[config.mk]
export PLATFORM = ihp-sg13g2
export DESIGN_NAME = sha256_digest_tx
export DESIGN_NICKNAME = d
export VERILOG_FILES = /design/src/rtl/sha256_pkg.sv /design/src/rtl/sha256_digest_tx.sv
export SDC_FILE = /design/constraint.sdc
export NUM_CORES = 1
export LEC_CHECK = 0
export BUFFER_PORTS_ARGS = -buffer_cell sg13g2_buf_2
export CAP_MARGIN = 20
export CORE_ASPECT_RATIO = 0.7
export CORE_UTILIZATION = 49
export CTS_CLUSTER_DIAMETER = 100
export CTS_CLUSTER_SIZE = 8
export DETAILED_ROUTE_END_ITERATION = 10
export GPL_ROUTABILITY_DRIVEN = 0
export HOLD_SLACK_MARGIN = 0.15
export PLACE_DENSITY = 0.83
export SYNTH_ARGS = -nofsm -noshare
export SYNTH_HDL_FRONTEND = slang
export SYNTH_SLANG_ARGS = --single-unit
[constraint.sdc]
create_clock -name CLK -period 4.8 [get_ports CLK]
set_input_delay 0.48 -clock CLK [delete_from_list [all_inputs] [get_ports CLK]]
set_output_delay 0.48 -clock CLK [all_outputs]
set_load 0.05 [all_outputs]
[src/rtl/sha256_pkg.sv]
// Shared constants and types for the SHA-256 digest output path.
package sha256_pkg;

    localparam int WORD_W    = 32;
    localparam int NUM_WORDS = 8;
    localparam int IDX_W     = 3;

    typedef enum logic {
        IDLE = 1'b0,
        SEND = 1'b1
    } tx_state_t;

    // Word k of a packed digest; H0 sits in the most significant word.
    function automatic logic [WORD_W-1:0] digest_word(
        input logic [NUM_WORDS*WORD_W-1:0] digest,
        input int                          k
    );
        return digest[(NUM_WORDS-1-k)*WORD_W +: WORD_W];
    endfunction

endpackage

[src/rtl/sha256_digest_tx.sv]
// Captures a 256-bit SHA-256 digest in one cycle and streams it out as eight
// 32-bit words (H0 first) on a valid/ready interface with backpressure.
module sha256_digest_tx
    import sha256_pkg::*;
(
    input  logic                        CLK,
    input  logic                        RST,
    input  logic                        load,
    input  logic [NUM_WORDS*WORD_W-1:0] digest_i,
    output logic                        busy,
    output logic                        out_valid,
    input  logic                        out_ready,
    output logic [WORD_W-1:0]           out_data,
    output logic                        out_last,
    output logic [IDX_W-1:0]            out_idx,
    output logic                        done,
    output logic                        load_drop
);

    tx_state_t          state_reg, state_next;
    logic [IDX_W-1:0]   idx_reg, idx_next;
    logic               done_reg, done_next;
    logic               drop_reg, drop_next;
    logic               capture;
    logic               xfer;
    logic               at_last;
    logic [WORD_W-1:0]  word_reg [NUM_WORDS];

    assign xfer    = (state_reg == SEND) && out_ready;
    assign at_last = (idx_reg == IDX_W'(NUM_WORDS-1));

    always_ff @(posedge CLK or posedge RST) begin
        if (RST) begin
            state_reg <= IDLE;
            idx_reg   <= '0;
            done_reg  <= 1'b0;
            drop_reg  <= 1'b0;
        end else begin
            state_reg <= state_next;
            idx_reg   <= idx_next;
            done_reg  <= done_next;
            drop_reg  <= drop_next;
        end
    end

    always_comb begin
        state_next = state_reg;
        idx_next   = idx_reg;
        done_next  = 1'b0;
        drop_next  = 1'b0;
        capture    = 1'b0;
        case (state_reg)
            IDLE: begin
                if (load) begin
                    capture    = 1'b1;
                    idx_next   = '0;
                    state_next = SEND;
                end
            end
            SEND: begin
                if (xfer && at_last) begin
                    // Final word leaves: a load arriving now chains straight on.
                    done_next = 1'b1;
                    idx_next  = '0;
                    if (load) begin
                        capture = 1'b1;
                    end else begin
                        state_next = IDLE;
                    end
                end else begin
                    if (xfer) begin
                        idx_next = idx_reg + IDX_W'(1);
                    end
                    drop_next = load;
                end
            end
            default: begin
                state_next = IDLE;
                idx_next   = '0;
            end
        endcase
    end

    // Parallel capture so every word lands in the same cycle as the strobe.
    for (genvar gi = 0; gi < NUM_WORDS; gi++) begin : g_word
        always_ff @(posedge CLK or posedge RST) begin
            if (RST) begin
                word_reg[gi] <= '0;
            end else if (capture) begin
                word_reg[gi] <= digest_word(digest_i, gi);
            end
        end
    end

    // Indexed select keeps out_data stable while the sink stalls.
    assign busy      = (state_reg == SEND);
    assign out_valid = (state_reg == SEND);
    assign out_data  = out_valid ? word_reg[idx_reg] : '0;
    assign out_idx   = out_valid ? idx_reg : '0;
    assign out_last  = out_valid && at_last;
    assign done      = done_reg;
    assign load_drop = drop_reg;

endmodule

=== Word-level counts from Yosys, hierarchy flattened ===
Cells that the tools add are included.

* $lt $le $gt $ge: 1
* Shift operators: 0
* Bitwise logic cells: 2
* Divide/modulo/power cells: 0
* Mux-type cells: 18
* Equal/unequal tests: 3
* $mul: 0
* $add $sub $neg: 1
* Reduce and logical (&&, ||, !) cells: 4

{| class="wikitable"
|+ Operators with widths
! operator !! count
|-
| 32-bit binary-select mux with 3-bit select || 1
|-
| 32-bit 2-to-1 mux || 3
|-
| 3-bit 2-to-1 mux || 4
|-
| 1-bit 2-to-1 mux || 7
|-
| 3-bit case mux with 2 select lines || 1
|-
| 4-bit >= comparator, second input constant || 1
|-
| 3-bit inverter with 4-bit output || 1
|-
| 1-bit case mux with 2 select lines || 2
|-
| 3-bit by 1-bit adder with 3-bit output, second input constant || 1
|-
| 3-bit == test, second input constant || 1
|-
| 1-bit logical AND || 3
|-
| 3-bit by 1-bit != test with 1-bit output, second input constant || 1
|-
| 2-bit != test, second input constant || 1
|-
| 2-bit AND reduction || 1
|-
| 1-bit inverter || 1
|}

* Flip-flop bits (word level): 262
* Latch bits: 0
* Memory bits (writable): 0
* ROM bits: 0
* Memories kept: 0
* Input port bits: 260
* Output and inout port bits: 40
* Logic and storage cells: 41

=== Depth between registers and ports, before layout ===
Gate-level depths: netlist of run 1.

* Depth in word-level cells: 5
* Depth in mapped cells: 7
* Gate-level depth less buffers: 3

=== Least setup slack after synthesis of run 1 ===
Ideal clock, no wire load.

* Path type: flip-flop to output port
* Start: register state_reg, in the netlist busy
* End: output port out_data[10]
* Arrival time: 1.085 ns
* Buffers on the path: 2
* Slack: 3.235 ns
* Cell stages (with the launch flop): 5
* Path through: dfrbpq_1 -> inv_1 -> buf_1 -> buf_1 -> a21oi_1

* Word-level cells in the longest chain between the ends: 1

{| class="wikitable"
|+ RTL lines
! item !! RTL line !! text
|-
| start, declared || sha256_digest_tx.sv:20 || <nowiki>tx_state_t state_reg, state_next;</nowiki>
|-
| start signal, assigned || sha256_digest_tx.sv:39 || <nowiki>state_reg <= state_next;</nowiki>
|-
| 32-bit 2-to-1 mux || sha256_digest_tx.sv:98 || <nowiki>assign out_data = out_valid ? word_reg[idx_reg] : '0;</nowiki>
|-
| end, declared || sha256_digest_tx.sv:13 || <nowiki>output logic [WORD_W-1:0] out_data,</nowiki>
|}

No other way between the ends.

=== Worst setup path in the final report of run 1 ===
* Start: register idx_reg[0]
* End: output port out_data[11]

* Word-level cells in the longest chain between the ends: 5

{| class="wikitable"
|+ RTL lines
! item !! RTL line !! text
|-
| start, declared || sha256_digest_tx.sv:21 || <nowiki>logic [IDX_W-1:0] idx_reg, idx_next;</nowiki>
|-
| start signal, assigned || sha256_digest_tx.sv:40 || <nowiki>idx_reg <= idx_next;</nowiki>
|-
| 3-bit inverter with 4-bit output (implied by the code) || sha256_digest_tx.sv:98 ||
|-
| 32-bit binary-select mux with 3-bit select || sha256_digest_tx.sv:98 ||
|-
| 32-bit 2-to-1 mux (implied by the code) (2 in a row) || sha256_digest_tx.sv:98 ||
|-
| 32-bit 2-to-1 mux || sha256_digest_tx.sv:98 ||
|}

No other way between the ends. The select of a mux whose other input is x is not followed.

==> flow_summary.json, run 1 <==
{
  "use_metal3": 0.169,
  "largest_reg_flops": 256,
  "synth-seq-area-share": 0.573,
  "ir_worst_vdd_v": 0.00538,
  "cts_tree": "done",
  "hp-start": "word_reg[38]$_DFFE_PP0P_",
  "wire_per_inst_um": 40.0,
  "clk_pin_slew_ns": 0.03,
  "finalHoldViolations": 0,
  "synth_cells": 760,
  "n_tap_cell": 0,
  "layout_setup_ws_ns": 1.90,
  "startpoint_type": "flip-flop",
  "cts.sink_count": 262,
  "synth_compound_area_frac": 0.0148,
  "dpl_worst_slack_ns": 2.19,
  "grtUsageTotal": 0.0969,
  "drive_gt1_frac": 0.299,
  "reg2reg_from": "idx_reg[0]$_DFFE_PP0P_",
  "portBuffers": 299,
  "area_growth_pct": 18.7,
  "worst_pin_slew_ns": 0.408,
  "num_rows": 46,
  "ant_nets": 0,
  "cts_buffers": 42,
  "arrival_ns": 2.42,
  "grt_overflow": 0,
  "grt_pass1_wl_mm": 68.2,
  "min_period_ns": 2.90,
  "grt-busiest-layer": "Metal2",
  "drv_fanout": 0,
  "start_util": 0.506,
  "wl_metal4_um": 336,
  "dp_hpwl_mm": 38.2,
  "relSlewSlack": 0.837,
  "crit_top_cell": "buf_1",
  "seqPwrFrac": 0.483,
  "switching_share": 0.258,
  "fin_tns_setup_ns": 0,
  "leakage_nw": 1340,
  "rrSetupSlack_ns": 2.38,
  "fin_skew_ns": 0.0107,
  "holdPathEnd": "word_reg[38]$_DFFE_PP0P_",
  "die_h_um": 214,
  "cp_cell_sequence": "buf_1 > buf_1 > buf_1 > mux4_1 > nand2_1 > a21oi_1 > buf_2",
  "grt_max_degree": 9,
  "metal4_usage": 0,
  "nNetsFinal": 1428,
  "multiInputGateArea_um2": 8110,
  "post_cts_resized": 0,
  "avgViaCountPerCell": 6.37,
  "clock_latency_ns": 0.30,
  "fin_crit_sh": 0.603,
  "route.detailed.drc": 0,
  "p_per_area_nw_per_um2": 376,
  "routed-via-count": 7484,
  "dr.pass1.iters": 4,
  "synth-seq-cells": 262,
  "syn_avg_cell_area_um2": 29.5,
  "p_switching_mw": 2.57,
  "grt_use_metal2": 0.224,
  "drt-total-wl_mm": 47.0,
  "cp.required_ns": 4.32,
  "holdPathStages": 1,
  "status": "completed",
  "clockBufferDepth": 3,
  "core_um2": 44300,
  "clock_tree.root_cell": "buf_8",
  "postCtsHoldBufs": 0,
  "p_int_mw": 7.42,
  "die_area_um2": 62200,
  "yosys-mux-area-fraction": 0.316,
  "die_width_um": 291,
  "ff_latch_area_um2": 12800,
  "post-cts-setup-buffer-count": 0,
  "antenna_cells": 0,
  "boundaryPins": 300,
  "grt_pass1_vias": 8620,
  "ys_types": 21,
  "route.layer.metal2.wl_mm": 24.1,
  "synth_xor_xnor_area_share": 0.00194,
  "maxCapViolCount": 0,
  "slew_viol_final": 0,
  "synth_comb_area_leader": "multiplexers",
  "htreeDepth": 3,
  "clkPwrFrac": 0.201,
  "reg2reg_to": "word_reg[224]$_DFFE_PP0P_",
  "synthSimpleGateAreaFrac": 0.0289,
  "synth_warnings": 1,
  "crit_type": "reg2out",
  "wl_metal3_mm": 22.6,
  "mappedNetlistNets": 1020,
  "r2r_cells": 9,
  "drtIter0Drc": 336,
  "crit_path_end_kind": "output pin",
  "max_freq_mhz": 345,
  "cpPeakStageDelay_ns": 0.41,
  "slowest_stage": "dfrbpq_1",
  "rsz0062_at_grt": "false",
  "path_max_fanout": 8,
  "combPwrFrac": 0.316,
  "antenna_found_initial": 0,
  "finalSetupViolations": 0,
  "holdCritPathClass": "reg2reg",
  "fillers": 2037,
  "syn_area_um2": 22400
}
## power groups by stage
stage	Combinational, mW	Sequential (mW)	Clock, mW
6_report	3.16	4.83	2.01
5_1_grt	3.34	4.91	2.09
4_1_cts	3.17	4.84	2.01
3_5_place_dp	3.15	4.86	0
3_3_place_gp	3.12	4.83	0
2_1_floorplan	2.56	4.69	0
## per-stage QoR
| stage | hold WS (ns) | utilization | total power [mW] | std cells | cell area, µm² |
|---|---|---|---|---|---|
| after detailed placement | 0.310 | 0.554 | 8.01 | 1124 | 24600 |
| after global placement | 0.308 | 0.554 | 7.96 | 1124 | 24600 |
| after floorplan | 0.298 | - | 7.25 | 760 | 22400 |
| after global routing | 0.322 | 0.600 | 10.4 | 1174 | 26600 |
| after CTS | 0.316 | 0.600 | 10.0 | 1174 | 26600 |
| final | 0.314 | 0.600 | 10.0 | 1174 | 26600 |
## worst max path at each step
stage / end / slack, ns / cells past startpoint / from
after floorplan: busy$_DFF_PP0_ / 1.87 / 1 / RST
after global placement: out_data[11] / 2.23 / 7 / idx_reg[0]$_DFFE_PP0P_
after detailed placement: out_data[11] / 2.19 / 7 / idx_reg[0]$_DFFE_PP0P_
after CTS: out_data[10] / 1.84 / 7 / idx_reg[0]$_DFFE_PP0P_
after global routing: out_data[10] / 1.71 / 7 / idx_reg[0]$_DFFE_PP0P_
final: out_data[11] / 1.90 / 7 / idx_reg[0]$_DFFE_PP0P_
## metal layers
layer	share of wire	up-vias
Metal3	0.48	70
Metal2	0.51	3522
Metal5	0.00015	-
Metal1	-	3890
Metal4	0.0072	2
## cell families (layout without fill, tap and decap cells)
family | count (synthesis) | in the layout
flip-flops | 262 | 262
AO/OA/AOI/OAI | 36 | 36
buffers and inverters | 61 | 475
XOR/XNOR | 3 | 3
multiplexers | 320 | 320
AND/OR/NAND/NOR | 78 | 78
## worst max-delay path, delay by kind of cell (launching register included)
kind	cells	cell delay, ns
flops	1	0.41
mux	1	0.26
compound gates	1	0.15
simple gates	1	0.07
buf+inv	4	1.22
## cell usage after synthesis, drive strengths merged
library cell	instances	area [µm²]
nand4	1	10.9
a21oi	33	305
xnor2	1	14.5
nand3	4	36.3
buf	58	1450
mux4	64	2440
dfrbpq	262	12800
inv	3	16.3
nor2b	1	9.07
nand2b	32	290
and2	3	27.2
and3	1	12.7
nor2	1	7.26
o21ai	3	27.2
nand2	35	254
mux2	256	4640
xor2	2	29.0
## layout make-up
cell class,instances,share of cell area
sequential,262,0.483
multi-input combinational,437,0.305
timing repair buffer,422,0.136
clock buffer,49,0.0762
inverter,3,0.000682
clock inverter,1,0.000273
## placed cells by master, fill, tap and decap left out, drive strengths merged
cell type  netlist  layout
nand3            4       4
o21ai            3       3
mux2           256     256
and2             3       3
nand2b          32      32
mux4            64      64
xor2             2       2
xnor2            1       1
nor2b            1       1
nor2             1       1
dfrbpq         262     262
and3             1       1
inv              3       4
nand4            1       1
a21oi           33      33
buf             58     471
nand2           35      35
Note: power is estimated with default switching activity, not from simulation.
==> run 2: changes to the inputs <==
- ABC_AREA: not set -> 1
- CORE_UTILIZATION: 49 -> 50
- clock period: 4.8 -> 2.41 ns (I/O delays scaled with it)
==> run 2 against run 1 <==
Register-to-register slack lost 1.8 ns. Final cell count grew 100%. Final area grew 26%. Non-clock buffer count grew 354. Clock skew shrank 0.0042 ns. Global-route usage grew 5.0 points. Synthesized cell count grew 120%. Die area grew 6.6%. Routed wire length grew 62%. Clock power grew 100%. Via count grew 96%. Clock-buffer cell count is the same. Critical path type unchanged. Critical endpoint is now out_data[21]. Largest power group unchanged.
==> flow_summary.json, run 2 <==
{
  "status": "completed",
  "crit_type": "reg2out",
  "routed-via-count": 14691,
  "synth-seq-area-share": 0.521,
  "finalSetupViolations": 0,
  "stdcell_count": 2370,
  "fin_skew_ns": 0.00651,
  "synthTopCellsByCount": "nand2_1, nand3_1, dfrbpq_1",
  "clock_tree.root_cell": "buf_8",
  "synth_top_area_cell": "dfrbpq_1",
  "holdWs_ns": 0.162,
  "synth_warnings": 1,
  "grtUsageTotal": 0.147,
  "crit_path_end_kind": "output pin",
  "placedCellCount": 2078,
  "grt_pass1_vias": 14460,
  "post-route-util": 0.700,
  "largest_reg_flops": 256,
  "syn_area_um2": 24600,
  "drt-total-wl_mm": 76.0,
  "arrival_ns": 1.83,
  "max_freq_mhz": 482,
  "core_um2": 48100,
  "crit_top_cell": "buf_1",
  "final_cell_mix": "nand2_1, nand3_1, buf_2, dfrbpq_1, dlygate4sd3_1",
  "synth_cells": 1673,
  "grt_use_metal2": 0.358,
  "final_common_cell": "nand2_1",
  "leakage_nw": 1210,
  "cts_tree": "done",
  "startpoint_type": "flip-flop",
  "ys_types": 17,
  "relSlewSlack": 0.845,
  "p_total_mw": 20.1,
  "area_growth_pct": 36.6,
  "slew_viol_final": 0,
  "antenna_found_initial": 1,
  "synth_top_area_share": 0.521,
  "cp_cell_sequence": "inv_1 > buf_1 > buf_1 > buf_1 > buf_1 > nand3_1 > nand2_1 > nand2_1 > nand2_1 > buf_2",
  "clock_latency_ns": 0.31,
  "dpl_cell_area_um2": 27700,
  "grt_max_degree": 9,
  "holdCritPathClass": "in2reg",
  "use_metal3": 0.226,
  "ant_nets": 0,
  "mappedNetlistNets": 1933,
  "grt_pass1_wl_mm": 111,
  "portBuffers": 299,
  "fin_crit_sh": 0.861,
  "boundaryPins": 300,
  "drive_gt1_frac": 0.155,
  "fin_tns_setup_ns": 0,
  "p_per_area_nw_per_um2": 599,
  "clockBufferDepth": 3,
  "synth_ff_type": "dfrbpq_1",
  "cts_buffers": 42,
  "nNetsFinal": 2623,
  "clk_pin_slew_ns": 0.03,
  "n_tap_cell": 0,
  "cts.sink_count": 262,
  "ir_worst_vdd_v": 0.0182,
  "worst_pin_slew_ns": 0.390,
  "dpl_worst_slack_ns": 0.658,
  "die_h_um": 221,
  "maxCapViolCount": 0,
  "route.detailed.drc": 0,
  "rsz0062_at_grt": "false",
  "min_period_ns": 2.07,
  "synth-seq-cells": 262,
  "avgViaCountPerCell": 6.20,
  "dr.pass1.iters": 5,
  "slowest_stage": "dfrbpq_1",
  "synth_most_common_cell": "nand2_1",
  "cpPeakStageDelay_ns": 0.20,
  "drtIter0Drc": 1305,
  "syn_avg_cell_area_um2": 14.7,
  "dp_hpwl_mm": 55.1,
  "synthTopCellsByArea": "dfrbpq_1, nand2_1, nand3_1, nand2b_1, a21oi_1",
  "die_width_um": 300,
  "rrSetupSlack_ns": 0.56,
  "cp.required_ns": 2.17,
  "htreeDepth": 3,
  "num_rows": 48,
  "grt-busiest-layer": "Metal2",
  "path_max_fanout": 8,
  "finalHoldViolations": 0,
  "wire_per_inst_um": 32.1,
  "start_util": 0.512,
  "metal4_usage": 0.0174,
  "final_area_um2": 33600,
  "die_area_um2": 66300,
  "layout_setup_ws_ns": 0.336,
  "grt_overflow": 0,
  "drv_fanout": 0
}
run 2: cell count changes after synthesis, moves of 26 or more:
cell	delta
mux2_1	-256
nand2_1	+643
nand2b_1	+96
nand3_1	+316
mux4_1	-64
nor2b_1	+63
buf_2	+26
a21oi_1	+35
buf_1	+43
run 2: path summary, 6_finish.rpt:
kind | startpoint | cells past startpoint | endpoint
setup / recovery | idx_reg[1]$_DFFE_PP0P_ | 10 | out_data[21]
hold / removal | digest_i[224] | 3 | word_reg[224]$_DFFE_PP0P_
setup reg to reg | idx_reg[0]$_DFFE_PP0P_ | 11 | word_reg[173]$_DFFE_PP0P_
hold reg to reg | word_reg[70]$_DFFE_PP0P_ | 2 | word_reg[70]$_DFFE_PP0P_
max in group asynchronous | RST | 5 | word_reg[130]$_DFFE_PP0P_
min in group asynchronous | RST | 2 | word_reg[145]$_DFFE_PP0P_
run 2: cells by family after synthesis:
logic type	Yosys count	synth area share
DFF	262	0.521
buffers and inverters	141	0.0605
AOI/OAI and AO/OA	70	0.0260
and+or+nand+nor	1200	0.392
run 2: what timing repair did:
| action | in CTS | in global routing |
|---|---|---|
| gates resized for setup | 0 | 0 |
| hold endpoints to repair | 239 | 2 |
| setup buffers | 0 | 0 |
| hold buffers | 239 | 2 |
run 2: critical path, delay by kind of cell (launching register included):
| family | cells | cell delay (ns) |
|---|---|---|
| AND/OR/NAND/NOR | 4 | 0.31 |
| buffers and inverters | 6 | 1.03 |
| flip-flops | 1 | 0.20 |
run 2: report_power, final:
part	switching, mW	internal (mW)	total [mW]
registers	0.769	8.57	9.34
clock network	1.37	2.68	4.05
logic	4.25	2.49	6.75
total	6.39	13.7	20.1
run 2: routing by layer:
layer | wire length, µm | up-vias | share of wire
Metal4 | 6120 | 12 | 0.081
Metal5 | 48 | - | 0.00063
Metal1 | - | 6964 | -
Metal2 | 37000 | 6908 | 0.49
Metal3 | 32800 | 807 | 0.43
run 2: cell type report:
class	instances	area (µm²)
diodes	1	5.44
clock buffers	49	2030
clock inverters	1	7.26
fillers	2105	14400
inverters	11	67.1
multi-input cells	1270	10300
flip-flops and latches	262	12800
repair buffers	776	8400
==> run 3: changes to the inputs <==
--- a/config.mk
+++ b/config.mk
@@ -7,5 +7,5 @@
 export LEC_CHECK = 0
 export ABC_AREA = 1
-export BUFFER_PORTS_ARGS = -buffer_cell sg13g2_buf_2
+export BUFFER_PORTS_ARGS = -buffer_cell sg13g2_buf_4
 export CAP_MARGIN = 20
 export CORE_ASPECT_RATIO = 0.7
==> constraint.sdc (replaced) <==
create_clock -name CLK -period 2.41 [get_ports CLK]
set_input_delay 0.241 -clock CLK [delete_from_list [all_inputs] [get_ports CLK]]
set_output_delay 0.241 -clock CLK [all_outputs]
set_load 0.02 [all_outputs]
==> run 3 against run 2 <==
Worst setup slack got worse by 0.14 ns. Core utilization increased by 3.7 points. Combinational power decreased by 2%. Final area increased by 5.4%. Final cell count increased by 0.34%. Die area unchanged. Power decreased by 0.92%. Routed wire length decreased by 0.89%. Critical path depth decreased by 1.
==> flow_summary.json, run 3 (synthesis results as in run 2) <==
{
  "status": "completed",
  "slowest_stage": "nor2_1",
  "final_area_um2": 35400,
  "fin_tns_setup_ns": 0,
  "max_freq_mhz": 452,
  "arrival_ns": 1.97,
  "wl_metal4_mm": 5.26,
  "wire_per_inst_um": 31.7,
  "post-cts-setup-buffer-count": 0,
  "top_layer": "Metal5",
  "fin_skew_ns": 0.00947,
  "drv_fanout": 0,
  "path_max_fanout": 8,
  "start_util": 0.512,
  "worst_pin_slew_ns": 0.565,
  "layout_setup_ws_ns": 0.199,
  "slew_viol_final": 0,
  "avgViaCountPerCell": 6.12,
  "seqPwrFrac": 0.466,
  "multiInputGateArea_um2": 10300,
  "routed-via-count": 14560,
  "area_growth_pct": 43.9,
  "cp_cell_sequence": "buf_1 > nor2_1 > buf_1 > buf_2 > a21oi_1 > nand2_1 > nand2_1 > nand2_1 > buf_4",
  "grtUsageTotal": 0.146,
  "route.detailed.drc": 0,
  "p_total_mw": 20.0,
  "antenna_cells": 0,
  "clk_pin_slew_ns": 0.03,
  "drive_gt1_frac": 0.154,
  "dpl_worst_slack_ns": 0.527,
  "cp_top_family": "buffers and inverters",
  "crit_path_end_kind": "output pin",
  "portBuffers": 299,
  "fin_crit_sh": 0.917,
  "crit_top_cell": "nand2_1",
  "switching_share": 0.294,
  "drtIter0Drc": 1321,
  "grt_pass1_wl_mm": 111,
  "num_rows": 48,
  "ant_nets": 0,
  "cpPeakStageDelay_ns": 0.40,
  "die_h_um": 221,
  "dp_hpwl_mm": 53.5,
  "crit_type": "reg2out",
  "ff_latch_area_um2": 12800,
  "route.layer.metal2.wl_mm": 36.9,
  "grt_max_degree": 9,
  "htreeDepth": 3,
  "finalSetupViolations": 0,
  "holdCritPathClass": "in2reg",
  "ir_worst_vdd_v": 0.0160,
  "wl_metal3_mm": 33.1,
  "leakage_nw": 1150,
  "startpoint_type": "flip-flop",
  "p_int_mw": 14.1,
  "clkPwrFrac": 0.203,
  "dr.pass1.iters": 5,
  "crit_buf_inv": 4,
  "antenna_found_initial": 1,
  "p_per_area_nw_per_um2": 563,
  "dpl_cell_area_um2": 29300,
  "cp.required_ns": 2.17,
  "boundaryPins": 300,
  "nNetsFinal": 2632,
  "cts.sink_count": 262,
  "rsz0062_at_grt": "false",
  "cts_tree": "done",
  "largest_reg_flops": 256,
  "p_switching_mw": 5.87,
  "clock_latency_ns": 0.31,
  "clock_tree.root_cell": "buf_8",
  "drt-total-wl_mm": 75.3,
  "die_area_um2": 66300,
  "fillers": 1938,
  "final_common_cell": "nand2_1",
  "core_um2": 48100,
  "maxCapViolCount": 0,
  "grt_overflow": 0,
  "die_width_um": 300,
  "min_period_ns": 2.21,
  "combPwrFrac": 0.331,
  "finalHoldViolations": 0,
  "clockBufferDepth": 3,
  "final_cell_mix": "nand2_1, nand3_1, buf_4, dfrbpq_1, dlygate4sd3_1",
  "relSlewSlack": 0.775,
  "n_tap_cell": 0,
  "grt_pass1_vias": 14613,
  "cts_buffers": 42
}
run 3: cell types whose count changed in the layout (fill, tap and decap cells not counted), sizes merged:
cell	previous run	this run
antennanp	1	0
buf	584	581
dlygate4sd3	241	253
run 3: final cells by class:
type / count / area share
inverter: 11 / 0.00189
sequential: 262 / 0.362
clock buffer: 49 / 0.0572
clock inverter: 1 / 0.000205
multi-input combinational: 1270 / 0.291
timing repair buffer: 785 / 0.288
run 3: power groups by stage:
stage	clock network, mW	registers (mW)	logic [mW]
after CTS	4.03	9.24	6.37
after floorplan	0	9.02	3.90
after global placement	0	9.22	5.88
after global routing	4.20	9.40	7.16
after detailed placement	0	9.26	6.05
final	4.06	9.30	6.60
run 3: metrics by stage:
step           std cells  hold slack [ns]  utilization
4_1_cts             2377            0.153        0.737
3_5_place_dp        2075            0.275        0.609
3_3_place_gp        2075            0.275        0.609
6_report            2378            0.177        0.737
2_1_floorplan       1673            0.263            -
5_1_grt             2378            0.152        0.737
run 3: worst paths after layout:
path,depth (start not counted),end,slack (ns),from
worst max-delay path,9,out_data[14],0.20,idx_reg[0]$_DFFE_PP0P_
max in group asynchronous,5,word_reg[230]$_DFFE_PP0P_,1.37,RST
worst min register to register,2,word_reg[119]$_DFFE_PP0P_,0.28,word_reg[119]$_DFFE_PP0P_
worst min-delay path,3,word_reg[183]$_DFFE_PP0P_,0.18,digest_i[183]
worst max register to register,10,word_reg[183]$_DFFE_PP0P_,0.63,idx_reg[0]$_DFFE_PP0P_
min in group asynchronous,3,word_reg[245]$_DFFE_PP0P_,0.40,RST
run 3: repair_timing:
action	4_1_cts	5_1_grt
endpoints found under the setup margin	0	1
endpoints found under the hold margin	252	1
hold buffers	252	1
resized for setup	0	1
run 3: layer usage:
layer | track usage | vias up
Metal1 | - | 6979
Metal4 | 0.0122 | 12
Metal5 | 0 | -
Metal3 | 0.230 | 761
Metal2 | 0.356 | 6808
run 3: tightest hold or removal path, stage by stage:
cell     delay, ns
buf_4         0.06
nand3_1       0.07
nand2_1       0.07
